### src/rtl/control_pkg.sv
// Shared encodings for the accumulator machine's sequencer: opcodes, sequencer states, ALU selects.
// Build option CTRL_HALT_EN adds the HALT state and gives opcode 1111 the HLT meaning.
package control_pkg;

  localparam logic [3:0] OP_NOP = 4'b0000;
  localparam logic [3:0] OP_LDA = 4'b0001;
  localparam logic [3:0] OP_STA = 4'b0010;
  localparam logic [3:0] OP_ADD = 4'b0011;
  localparam logic [3:0] OP_SUB = 4'b0100;
  localparam logic [3:0] OP_JMP = 4'b0101;
  localparam logic [3:0] OP_JZ  = 4'b0110;
  localparam logic [3:0] OP_HLT = 4'b1111;

  typedef enum logic [1:0] {
    ALU_PASS = 2'b00,
    ALU_ADD  = 2'b01,
    ALU_SUB  = 2'b10
  } alu_op_e;

`ifdef CTRL_HALT_EN
  typedef enum logic [2:0] {
    IDLE   = 3'd0,
    FETCH  = 3'd1,
    DECODE = 3'd2,
    EXEC   = 3'd3,
    WB     = 3'd4,
    HALT   = 3'd5
  } state_e;
`else
  typedef enum logic [2:0] {
    IDLE   = 3'd0,
    FETCH  = 3'd1,
    DECODE = 3'd2,
    EXEC   = 3'd3,
    WB     = 3'd4
  } state_e;
`endif

endpackage

### src/rtl/control_unit.sv
// Instruction sequencer: 3 cycles for NOP/STA/JMP/JZ/illegal, 4 for LDA/ADD/SUB; run=0 only stops at retire or IDLE.
// Outputs decode from state and opcode only; CTRL_HALT_EN enables HLT (1111) and the sticky HALT state.
module control_unit
  import control_pkg::*;
#(
  parameter int ICNT_W = 8
) (
  input  logic              clock,
  input  logic              reset,
  input  logic              run,
  input  logic [3:0]        opcode,
  input  logic              zero,
  output logic              LoadIR,
  output logic              IncPC,
  output logic              LoadPC,
  output logic              MemRead,
  output logic              MemWrite,
  output logic              LoadAcc,
  output logic              addr_sel,
  output logic [1:0]        alu_op,
  output logic              halted,
  output logic              illegal_op,
  output logic [ICNT_W-1:0] instr_count
);

  state_e            state_q, state_d;
  logic [ICNT_W-1:0] instr_count_q, instr_count_d;
  logic              retire;

  always_ff @(posedge clock or negedge reset) begin
    if (!reset) begin
      state_q       <= IDLE;
      instr_count_q <= '0;
    end else begin
      state_q       <= state_d;
      instr_count_q <= instr_count_d;
    end
  end

  always_comb begin
    state_d    = state_q;
    retire     = 1'b0;
    LoadIR     = 1'b0;
    IncPC      = 1'b0;
    LoadPC     = 1'b0;
    MemRead    = 1'b0;
    MemWrite   = 1'b0;
    LoadAcc    = 1'b0;
    addr_sel   = 1'b0;
    alu_op     = ALU_PASS;
    halted     = 1'b0;
    illegal_op = 1'b0;

    case (state_q)
      IDLE: begin
        if (run) state_d = FETCH;
      end
      FETCH: begin
        MemRead = 1'b1;
        LoadIR  = 1'b1;
        state_d = DECODE;
      end
      DECODE: begin
        IncPC   = 1'b1;
        state_d = EXEC;
`ifdef CTRL_HALT_EN
        if (opcode == OP_HLT) state_d = HALT;
`endif
      end
      EXEC: begin
        retire = 1'b1;
        case (opcode)
          OP_NOP: begin
          end
          OP_LDA, OP_ADD, OP_SUB: begin
            addr_sel = 1'b1;
            MemRead  = 1'b1;
            retire   = 1'b0;
            state_d  = WB;
          end
          OP_STA: begin
            addr_sel = 1'b1;
            MemWrite = 1'b1;
          end
          OP_JMP: LoadPC = 1'b1;
          OP_JZ:  LoadPC = zero;
          // Unknown opcodes retire like NOP; the flag lasts only this EXEC cycle.
          default: illegal_op = 1'b1;
        endcase
      end
      WB: begin
        LoadAcc = 1'b1;
        retire  = 1'b1;
        case (opcode)
          OP_ADD:  alu_op = ALU_ADD;
          OP_SUB:  alu_op = ALU_SUB;
          default: alu_op = ALU_PASS;
        endcase
      end
`ifdef CTRL_HALT_EN
      HALT: halted = 1'b1;
`endif
      default: state_d = IDLE;
    endcase

    if (retire) state_d = run ? FETCH : IDLE;
  end

  assign instr_count_d = retire ? instr_count_q + ICNT_W'(1) : instr_count_q;
  assign instr_count   = instr_count_q;

endmodule

### config.mk
export PLATFORM = asap7
export DESIGN_NAME = control_unit
export DESIGN_NICKNAME = d
export VERILOG_FILES = /design/src/rtl/control_pkg.sv /design/src/rtl/control_unit.sv
export SDC_FILE = /design/constraint.sdc
export NUM_CORES = 1
export LEC_CHECK = 0
export BUFFER_PORTS_ARGS = -buffer_cell BUFx2_ASAP7_75t_R
export CORE_UTILIZATION = 53
export CORNER = BC
export CTS_CLUSTER_SIZE = 16
export DETAILED_ROUTE_END_ITERATION = 7
export HOLD_SLACK_MARGIN = 12.0
export PLACE_DENSITY = 0.83
export SLEW_MARGIN = 20
export SYNTH_ARGS = -nofsm -noshare
export SYNTH_HDL_FRONTEND = slang
export SYNTH_SLANG_ARGS = --single-unit
export TNS_END_PERCENT = 1
### constraint.sdc
# times in ps, capacitances in fF
create_clock -name clock -period 314 [get_ports clock]
set_input_delay 62.8 -clock clock [delete_from_list [all_inputs] [get_ports clock]]
set_output_delay 62.8 -clock clock [all_outputs]
set_load 2 [all_outputs]
==> parameters.txt, run 1 <==
Parameter                              Value

STA
  Final slew viol count ... 0
  Final Setup Violations ... 0
  Transition time at the pin with the least slew margin ... 42.3 ps
  Ratio of final minimum period to clock period ... 0.780
  Setup repair after global routing missed its margin ... false
  F_max ... 4080 MHz
  Count of final hold-check violations ... 0
  Worst hold margin ... 32.9 ps
  Time the worst path needs with I/O delays and setup ... 245 ps
  Max-Slew Margin vs Limit ... 0.868
  Clock tree skew after final layout ... 1.47 ps
  Total Negative Setup Slacks ... 0 ps

Finish
  Number of antenna cells inserted ... 0
  Final-layout fill cell count ... 98
  Layout-stage area growth over the synthesis result ... 34.6%
  Summed area of non-filler cells in the final layout ... 13.0 um2
  Share of final-layout standard cells stronger than drive strength 1 ... 0.387
  Most frequent standard cell in the layout excluding fill and tap cells ... BUFx2_ASAP7_75t_R
  Post-layout utilization of the core ... 0.765
  Commonest cells after routing, fill and taps aside ... BUFx2_ASAP7_75t_R (29), INVx1_ASAP7_75t_R (15), DFFASRHQNx1_ASAP7_75t_R (11), TIEHIx1_ASAP7_75t_R (11)
  Final layout net count ... 120

Place
  Final weighted congestion of routability-driven global placement ... 0.535
  DP HPWL ... 155 um
  Number of I/O port buffers ... 25
  Post-DP Area ... 12.8 um2

Logic synthesis
  Instance count of the mapped netlist ... 73
  Cell area after technology mapping ... 9.70 um2
  Register bit count reported by yosys ... 11
  Average cell area after synthesis ... 0.133 um2
  Warning count from the yosys run ... 1
  Count of unique library cells instantiated by Yosys ... 22
  Post-synthesis sequential area ratio ... 0.430

Die
  Number of rows created at floorplan ... 15
  Initial Utilization ... 0.568
  Die span in x ... 6.28 um
  Height of the chip ... 6.28 um
  Top Ports ... 27
  Placeable core region ... 17.1 um2
  Die area ... 39.4 um2

Clock tree
  Max Root-Sink Buffers ... 2
  Insertion delay of the later-clocked pin in the worst-skew pair ... 29 ps
  Number of hold buffers added after cts ... 0
  Count of instances resized after the clock tree is built ... 0
  Buffer count from post-CTS setup fixing ... 0
  Clock tree root driver cell ... BUFx2_ASAP7_75t_R
  Clock sink total ... 11
  H-tree lvl count ... 1
  Clock-pin slew on the worst setup and hold paths ... 15 ps
  Num CTS Buffers ... 3
  CTS tree ... built

Route
  Routed wire per std cell ... 1.26 um
  Vias per cell ... 5.13
  DRT Wirelength ... 178 um
  Count of vias placed by the detailed router ... 723
  Initial DRC count ... 18
  Final ANT Viol Nets ... 0
  Drc violations ... 0
  Detailed-router iteration count before antenna repair ... 2

Worst setup path
  CP Data Arrival Time ... 182 ps
  Required @ worst endpoint ... 251 ps
  Critical path capture point type ... primary output
  Max incr delay on CP ... 50 ps
  Combined buffer and inverter count along the critical path ... 2
  Max FO, Critical Path ... 6
  Endpoint of the most critical register-to-register path ... instr_count[4]$_DFFE_PN0P_
  Type of origin of the critical path ... flip-flop
  Slowest library cell on the worst path ... DFFASRHQNx1_ASAP7_75t_R
  Crit Path Class ... reg2out
  R2R depth ... 5
  Top delay family on crit path ... simple AND/OR/NAND/NOR gates
  Sequence of cells on the critical path ... INVx1 > AND3x1 > AND4x1 > AO21x1 > BUFx2
  Setup slack on the worst flop-to-flop path ... 139 ps
  Worst flop-to-flop path startpoint ... state_q[0]$_DFFE_PN0P_

Pwr
  Overall power ... 0.000306 W
  Static leakage power ... 6.69 nW
  Power density normalized to cell area ... 23400 nW/um2
  Worst vdd rail ir drop ... 6.43 mV

Status
  Result of the run ... finished, final reports clean

GRT
  First-pass GRT wire length ... 303 um
  Largest net degree at the start of global routing ... 12
  Combined global-route utilization of all metal layers ... 0.0608
  Overall overflow remaining after global route ... 0
  Number of global-route vias before repair ... 720

Worst hold path
  Hold/Removal Path Class ... in2async

Run
  Max Cap Violations ... 0
worst max path at each step:
| stage | depth (start not counted) | start | endpoint |
|---|---|---|---|
| 2_1_floorplan | 4 | opcode[0] | MemRead |
| 3_3_place_gp | 6 | opcode[0] | addr_sel |
| 3_5_place_dp | 6 | opcode[0] | addr_sel |
| 4_1_cts | 5 | state_q[0]$_DFFE_PN0P_ | addr_sel |
| 5_1_grt | 5 | state_q[0]$_DFFE_PN0P_ | addr_sel |
| 6_report | 5 | state_q[0]$_DFFE_PN0P_ | addr_sel |
layout make-up:
type | instances | area [um2] | area share
multi-input cells | 43 | 4.64 | 0.355
flip-flops and latches | 11 | 4.17 | 0.320
repair buffers | 25 | 1.82 | 0.140
well taps | 30 | 0.875 | 0.0670
inverters | 16 | 0.729 | 0.0559
tie cells | 12 | 0.525 | 0.0402
clock buffers | 4 | 0.292 | 0.0223
logic make-up after synthesis:
family,Yosys count,synth area share
AO/OA/AOI/OAI,9,0.104
buffers and inverters,17,0.0827
other,2,0.00902
AND/OR/NAND/NOR,28,0.268
XOR/XNOR,6,0.107
flip-flops,11,0.430
routing by layer:
layer,vias up,wire length [um],track usage
M7,-,0,0
M6,0,0,0
M5,0,11,0.0443
M4,12,18,0.0268
M3,52,83,0.110
M2,365,64,0.121
M1,294,-,-
through the flow:
stage / cells / setup slack [ps]
floorplan: 83 / 116
global placement: 137 / 84.7
detailed placement: 137 / 82.8
CTS: 141 / 68.6
global route: 141 / 63.6
finish: 141 / 69.1
registers in the layout (all words and copies together), names as in the netlist:
| name | cells |
|---|---|
| instr_count | 8 |
| state_q | 3 |
power by group:
part	leakage, nW	internal [W]	switching, W
logic	5.20	0.0000819	0.0000765
clock network	0.174	0.0000169	0.0000175
registers	1.31	0.0000870	0.0000262
total	6.69	0.000186	0.000120
worst register-to-register path: cells and delay by family (launching register included):
kind | cells | stage delay, ps
XOR/XNOR | 1 | 10
flip-flops | 1 | 50
AND/OR/NAND/NOR | 2 | 57
AO/OA/AOI/OAI | 1 | 31
buffers and inverters | 1 | 14
synthesized netlist by cell type (all sizes together):
cell | instances | share of area
AND3 | 5 | 0.045
TIEHI | 1 | 0.0045
OA31 | 1 | 0.023
AND4 | 4 | 0.042
OR4 | 3 | 0.032
XNOR2 | 6 | 0.11
BUF | 1 | 0.0075
INV | 16 | 0.075
OR2 | 3 | 0.027
OR5 | 1 | 0.012
NOR2 | 3 | 0.027
AND2 | 5 | 0.045
AO21 | 4 | 0.036
DFFASRHQN | 11 | 0.43
OA21 | 2 | 0.021
OAI21 | 1 | 0.012
AO32 | 1 | 0.012
OR3 | 4 | 0.038
TIELO | 1 | 0.0045
No activity file was read; power rests on OpenSTA's default activity.
==> run 2, diff against run 1 <==
--- a/config.mk
+++ b/config.mk
@@ -6,12 +6,12 @@
 export NUM_CORES = 1
 export LEC_CHECK = 0
 export BUFFER_PORTS_ARGS = -buffer_cell BUFx2_ASAP7_75t_R
-export CORE_UTILIZATION = 53
+export CORE_UTILIZATION = 44
 export CORNER = BC
 export CTS_CLUSTER_SIZE = 16
 export DETAILED_ROUTE_END_ITERATION = 7
 export HOLD_SLACK_MARGIN = 12.0
-export PLACE_DENSITY = 0.83
+export PLACE_DENSITY = 0.74
 export SLEW_MARGIN = 20
 export SYNTH_ARGS = -nofsm -noshare
 export SYNTH_HDL_FRONTEND = slang
==> constraint.sdc (replaced) <==
# times in ps, capacitances in fF
create_clock -name clock -period 200 [get_ports clock]
set_input_delay 40 -clock clock [delete_from_list [all_inputs] [get_ports clock]]
set_output_delay 40 -clock clock [all_outputs]
set_load 2 [all_outputs]
==> parameters.txt, run 2 (synthesis gave the netlist of run 1 again) <==
Parameter                              Value

Clock tree
  Clock sink total ... 11 (unchanged)
  Max Root-Sink Buffers ... 2 (unchanged)
  Insertion delay of the later-clocked pin in the worst-skew pair ... 29 ps (about the same)
  CTS tree ... built
  Clock-pin slew on the worst setup and hold paths ... 15 ps (about the same)
  Clock tree root driver cell ... BUFx2_ASAP7_75t_R
  H-tree lvl count ... 1 (unchanged)
  Num CTS Buffers ... 3 (unchanged)

STA
  Final setup slack of the worst path ... -2.14 ps (-71.3 ps)
  Clock tree skew after final layout ... 1.52 ps (+0.0475 ps)
  Final Setup Violations ... 1 (+1)
  Final slew viol count ... 0 (unchanged)
  Transition time at the pin with the least slew margin ... 42.5 ps (+0.150 ps)
  Count of final hold-check violations ... 0 (unchanged)
  Time the worst path needs with I/O delays and setup ... 202 ps
  Total Negative Setup Slacks ... -2.14 ps (-2.14 ps)
  Setup repair after global routing missed its margin ... true
  Worst hold margin ... 20.7 ps (-12.3 ps)
  Ratio of final minimum period to clock period ... 1.01
  F_max ... 4950 MHz
  Max-Slew Margin vs Limit ... 0.867 (about the same)

Place
  Final weighted congestion of routability-driven global placement ... 0.524 (-2.1%)
  DP HPWL ... 150 um (-3.0%)
  Number of I/O port buffers ... 25 (unchanged)

Run
  Max Cap Violations ... 0 (unchanged)

Worst setup path
  Critical path capture point type ... primary output
  Sequence of cells on the critical path ... INVx3 > AND3x4 > AND4x1 > AO21x1 > BUFx3
  Slowest library cell on the worst path ... DFFASRHQNx1_ASAP7_75t_R
  CP Data Arrival Time ... 162 ps (-20 ps)
  Worst flop-to-flop path startpoint ... state_q[1]$_DFFE_PN0P_
  Endpoint of the most critical register-to-register path ... instr_count[4]$_DFFE_PN0P_
  Crit Path Class ... reg2out
  R2R depth ... 5 (unchanged)
  Required @ worst endpoint ... 160 ps (-91 ps)
  Setup slack on the worst flop-to-flop path ... 22 ps (-117 ps)
  Max incr delay on CP ... 50 ps (about the same)
  Type of origin of the critical path ... flip-flop
  Max FO, Critical Path ... 3 (-3)

Status
  Result of the run ... complete, but fails checks
  Violations in the final reports ... setup timing

GRT
  Overall overflow remaining after global route ... 0 (unchanged)
  Largest net degree at the start of global routing ... 12 (unchanged)
  Combined global-route utilization of all metal layers ... 0.0567 (-0.00413)
  Number of global-route vias before repair ... 767 (+6.5%)
  First-pass GRT wire length ... 315 um (+4.0%)

Route
  Count of vias placed by the detailed router ... 787 (+8.9%)
  Drc violations ... 0 (unchanged)
  Initial DRC count ... 5 (-13)
  Vias per cell ... 5.18 (+0.97%)
  Final ANT Viol Nets ... 0 (unchanged)
  DR WL M4 ... 21 um (+17%)
  M3 wire length ... 89 um (+7.2%)
  DRT Wirelength ... 187 um (+5.1%)
  Routed wire per std cell ... 1.23 um (-2.5%)
  Detailed-router iteration count before antenna repair ... 2 (unchanged)
  Routed length on M2 ... 63 um (-1.6%)

Pwr
  Static leakage power ... 7.47 nW (+12%)
  Power density normalized to cell area ... 36800 nW/um2 (+57%)
  Worst vdd rail ir drop ... 11.0 mV (+71%)

Die
  Initial Utilization ... 0.455 (-0.114)
  Die span in x ... 6.69 um (+6.6%)
  Top Ports ... 27 (unchanged)
  Number of rows created at floorplan ... 17 (+2)
  Height of the chip ... 6.69 um (+6.6%)
  Die area ... 44.8 um2 (+14%)
  Placeable core region ... 21.3 um2 (+25%)

Finish
  Final-layout fill cell count ... 128 (+31%)
  Number of antenna cells inserted ... 0 (unchanged)
  Post-layout utilization of the core ... 0.654 (-0.111)
  Most frequent standard cell in the layout excluding fill and tap cells ... BUFx2_ASAP7_75t_R
  Commonest cells after routing, fill and taps aside ... BUFx2_ASAP7_75t_R (28), INVx1_ASAP7_75t_R (13), DFFASRHQNx1_ASAP7_75t_R (11), TIEHIx1_ASAP7_75t_R (11), BUFx3_ASAP7_75t_R (8)
  Share of final-layout standard cells stronger than drive strength 1 ... 0.449 (+0.0618)
  Final layout net count ... 127 (+5.8%)
  Layout-stage area growth over the synthesis result ... 43.8%
  Flip-flop count of the largest register, all copies and words added ... 8 (unchanged)

Worst hold path
  Hold/Removal Path Class ... in2async
==> run 2: cell types whose count changed in the layout (fill, tap and decap cells not counted) <==
cell / change
AND3x1_ASAP7_75t_R: -1
AND3x4_ASAP7_75t_R: +1
BUFx2_ASAP7_75t_R: -1
BUFx3_ASAP7_75t_R: +8
INVx1_ASAP7_75t_R: -2
INVx2_ASAP7_75t_R: +2
==> run 2: timing repair <==
| item | CTS | global route |
|---|---|---|
| pin swaps | 4 | 1 |
| setup buffers | 5 | 0 |
| resized for setup | 5 | 0 |
| hold buffers | 1 | 0 |
| endpoints found under the setup margin | 7 | 4 |
| hold endpoints to repair | 11 | 0 |
==> run 2: area by class of cell <==
class | instances | area, um2 | share of cell area
Timing Repair Buffer | 32 | 2.45 | 0.176
Multi-Input combinational cell | 43 | 4.75 | 0.341
Sequential cell | 11 | 4.17 | 0.299
Tap cell | 34 | 0.991 | 0.0711
Tie cell | 12 | 0.525 | 0.0377
Inverter | 16 | 0.758 | 0.0544
Clock buffer | 4 | 0.292 | 0.0209
==> run 2: worst max-delay path by stage <==
stage | slack, ps | from | depth (start not counted) | end
6_report | -2 | state_q[1]$_DFFE_PN0P_ | 5 | addr_sel
5_1_grt | -8 | state_q[1]$_DFFE_PN0P_ | 5 | addr_sel
4_1_cts | -0.6 | state_q[0]$_DFFE_PN0P_ | 5 | addr_sel
3_5_place_dp | 14 | opcode[0] | 6 | MemRead
3_3_place_gp | 16 | opcode[0] | 6 | addr_sel
2_1_floorplan | 25 | state_q[1]$_DFFE_PN0P_ | 4 | addr_sel
==> run 2: routing by layer <==
metal | track usage | share of wire | vias to the layer above
M1 | - | - | 307
M2 | 0.105 | 0.34 | 414
M3 | 0.114 | 0.48 | 53
M4 | 0.0272 | 0.11 | 13
M5 | 0.0348 | 0.070 | 0
M6 | 0 | 0 | 0
M7 | 0 | 0 | -
==> run 2: stage by stage <==
| step | area, um2 | total power [W] | cells | setup slack, ps |
|---|---|---|---|---|
| after floorplan | 10.1 | 0.000360 | 83 | 25.1 |
| after global placement | 13.0 | 0.000432 | 142 | 16.1 |
| after detailed placement | 13.0 | 0.000436 | 142 | 13.8 |
| after CTS | 13.9 | 0.000515 | 152 | -0.623 |
| after global routing | 13.9 | 0.000532 | 152 | -7.88 |
| final | 13.9 | 0.000513 | 152 | -2.14 |
==> run 2: critical path, delay by kind of cell, from the launching register on <==
family                 cells  cell delay, ps
AND/OR/NAND/NOR            2              44
buffers and inverters      2              24
flip-flops                 1              50
AO/OA/AOI/OAI              1              14
==> run 2: report_power, final <==
part / internal, W / leakage [nW] / switching [W]
sequential: 0.000137 / 1.31 / 0.0000389
combinational: 0.000153 / 5.99 / 0.000131
clock: 0.0000265 / 0.174 / 0.0000275
==> run 3, diff against run 2 <==
--- a/config.mk
+++ b/config.mk
@@ -12,6 +12,7 @@
 export DETAILED_ROUTE_END_ITERATION = 7
 export HOLD_SLACK_MARGIN = 12.0
 export PLACE_DENSITY = 0.74
+export SETUP_SLACK_MARGIN = 15.0
 export SLEW_MARGIN = 20
 export SYNTH_ARGS = -nofsm -noshare
 export SYNTH_HDL_FRONTEND = slang
==> parameters.txt, run 3 (synthesis gave the netlist of run 1 again) <==
Parameter                              Value

Clock tree
  Clock sink total ... 11 (unchanged)
  Clock-pin slew on the worst setup and hold paths ... 15 ps (about the same)
  CTS tree ... built
  H-tree lvl count ... 1 (unchanged)
  Clock tree root driver cell ... BUFx2_ASAP7_75t_R
  Num CTS Buffers ... 3 (unchanged)
  Insertion delay of the later-clocked pin in the worst-skew pair ... 30 ps (about the same)
  Max Root-Sink Buffers ... 2 (unchanged)

STA
  Total Negative Setup Slacks ... -1.87 ps (+0.267 ps)
  Count of final hold-check violations ... 0 (unchanged)
  Transition time at the pin with the least slew margin ... 42.8 ps (+0.291 ps)
  Setup repair after global routing missed its margin ... true
  Ratio of final minimum period to clock period ... 1.01 (-0.00133)
  Final slew viol count ... 0 (unchanged)
  Final setup slack of the worst path ... -1.87 ps (+0.267 ps)
  F_max ... 4950 MHz (+0.13%)
  Time the worst path needs with I/O delays and setup ... 202 ps (-0.267 ps)
  Clock tree skew after final layout ... 1.82 ps (+0.299 ps)
  Max-Slew Margin vs Limit ... 0.866 (-0.000908)
  Final Setup Violations ... 1 (unchanged)

Status
  Violations in the final reports ... setup timing
  Result of the run ... complete, but fails checks

Worst setup path
  Type of origin of the critical path ... flip-flop
  Worst flop-to-flop path startpoint ... state_q[1]$_DFFE_PN0P_
  Max FO, Critical Path ... 3 (unchanged)
  Setup slack on the worst flop-to-flop path ... 23 ps (about the same)
  R2R depth ... 5 (unchanged)
  Slowest library cell on the worst path ... DFFASRHQNx1_ASAP7_75t_R
  Crit path launch ... state_q[1]$_DFFE_PN0P_
  Crit Path Class ... reg2out
  CP Data Arrival Time ... 162 ps (about the same)
  Sequence of cells on the critical path ... INVx3 > AND3x4 > AND4x1 > AO21x1 > BUFx3
  Endpoint of the most critical register-to-register path ... instr_count[4]$_DFFE_PN0P_
  Worst setup path end ... addr_sel
  Required @ worst endpoint ... 160 ps (about the same)
  Critical path capture point type ... primary output
  Max incr delay on CP ... 50 ps (about the same)

Route
  Initial DRC count ... 5 (unchanged)
  Routed wire per std cell ... 1.24 um (+1.1%)
  DRT Wirelength ... 189 um (+1.1%)
  Drc violations ... 0 (unchanged)
  Vias per cell ... 5.03 (-2.9%)
  Count of vias placed by the detailed router ... 764 (-2.9%)
  Final ANT Viol Nets ... 0 (unchanged)
  Detailed-router iteration count before antenna repair ... 2 (unchanged)

Die
  Die span in x ... 6.69 um (unchanged)
  Initial Utilization ... 0.455 (unchanged)
  Height of the chip ... 6.69 um (unchanged)
  Placeable core region ... 21.3 um2 (unchanged)
  Number of rows created at floorplan ... 17 (unchanged)
  Top Ports ... 27 (unchanged)
  Die area ... 44.8 um2 (unchanged)

Finish
  Final layout net count ... 127 (unchanged)
  Post-layout utilization of the core ... 0.659 (+0.00479)
  Number of antenna cells inserted ... 0 (unchanged)
  Most frequent standard cell in the layout excluding fill and tap cells ... BUFx2_ASAP7_75t_R
  Final Instance Count excl. Fillers ... 152 (unchanged)
  Commonest cells after routing, fill and taps aside ... BUFx2_ASAP7_75t_R (25), INVx1_ASAP7_75t_R (13), DFFASRHQNx1_ASAP7_75t_R (11), TIEHIx1_ASAP7_75t_R (11), BUFx3_ASAP7_75t_R (10)
  Flip-flop count of the largest register, all copies and words added ... 8 (unchanged)
  Layout-stage area growth over the synthesis result ... 44.8%
  Share of final-layout standard cells stronger than drive strength 1 ... 0.449 (unchanged)

GRT
  Largest net degree at the start of global routing ... 12 (unchanged)
  First-pass GRT wire length ... 319 um (+1.3%)
  Number of global-route vias before repair ... 761 (-0.78%)
  Overall overflow remaining after global route ... 0 (unchanged)
  Combined global-route utilization of all metal layers ... 0.0575 (+0.000846)

Place
  Final weighted congestion of routability-driven global placement ... 0.524 (unchanged)
  Count of placed standard cells including taps ... 142 (unchanged)
  Number of I/O port buffers ... 25 (unchanged)
  DP HPWL ... 150 um (unchanged)

Run
  Max Cap Violations ... 0 (unchanged)

Pwr
  Power density normalized to cell area ... 36600 nW/um2 (-0.54%)
  Worst vdd rail ir drop ... 10.8 mV (-1.2%)
  Static leakage power ... 7.68 nW (+2.7%)

Worst hold path
  Hold/Removal Path Class ... in2async
run 3: what timing repair did:
action,4_1_cts,5_1_grt
hold endpoints to repair,11,0
endpoints found under the setup margin,8,9
setup buffers,5,0
gates cloned,0,0
hold buffers,1,0
pin swaps,4,1
gates resized for setup,9,0
run 3: worst min path at each step:
stage	slack [ps]	cells past startpoint	endpoint	from
after global routing	20	2	state_q[0]$_DFFE_PN0P_	reset
after detailed placement	42	2	instr_count[7]$_DFFE_PN0P_	instr_count[7]$_DFFE_PN0P_
after global placement	42	2	instr_count[7]$_DFFE_PN0P_	instr_count[7]$_DFFE_PN0P_
final	21	2	instr_count[7]$_DFFE_PN0P_	reset
after floorplan	23	0	instr_count[0]$_DFFE_PN0P_	reset
after CTS	21	2	state_q[0]$_DFFE_PN0P_	reset
run 3: critical path: cells and delay by family, from the launching register on:
kind	cells	cell delay (ps)
AO/OA/AOI/OAI	1	14
buffers and inverters	2	24
flip-flops	1	50
AND/OR/NAND/NOR	2	44
run 3: area by class of cell:
class,count,area [um2]
fillers,133,7.28
multi-input cells,43,4.75
flip-flops and latches,11,4.17
repair buffers,32,2.55
well taps,34,0.991
inverters,16,0.758
tie cells,12,0.525
clock buffers,4,0.292
run 3: report_power, final:
part	internal [W]	leakage, nW	switching (W)	total, W
Clock	0.0000265	0.174	0.0000279	0.0000544
Combinational	0.000153	6.19	0.000131	0.000284
Sequential	0.000137	1.31	0.0000389	0.000175
Total	0.000316	7.68	0.000198	0.000514
run 3: metal layers:
layer	global-route usage	vias up	routed length [um]
M1	-	307	-
M2	0.106	398	64
M3	0.116	46	91
M4	0.0282	13	19
M5	0.0348	0	13
M6	0	0	0
M7	0	-	0
run 3: metrics by stage:
step	hold slack (ps)	power [W]	setup slack, ps	area [um2]
floorplan	23.1	0.000360	25.1	10.1
global placement	41.8	0.000432	16.1	13.0
detailed placement	42.1	0.000436	13.8	13.0
CTS	21.4	0.000516	-0.623	14.0
global route	20.1	0.000533	-7.89	14.0
finish	20.7	0.000514	-1.87	14.0
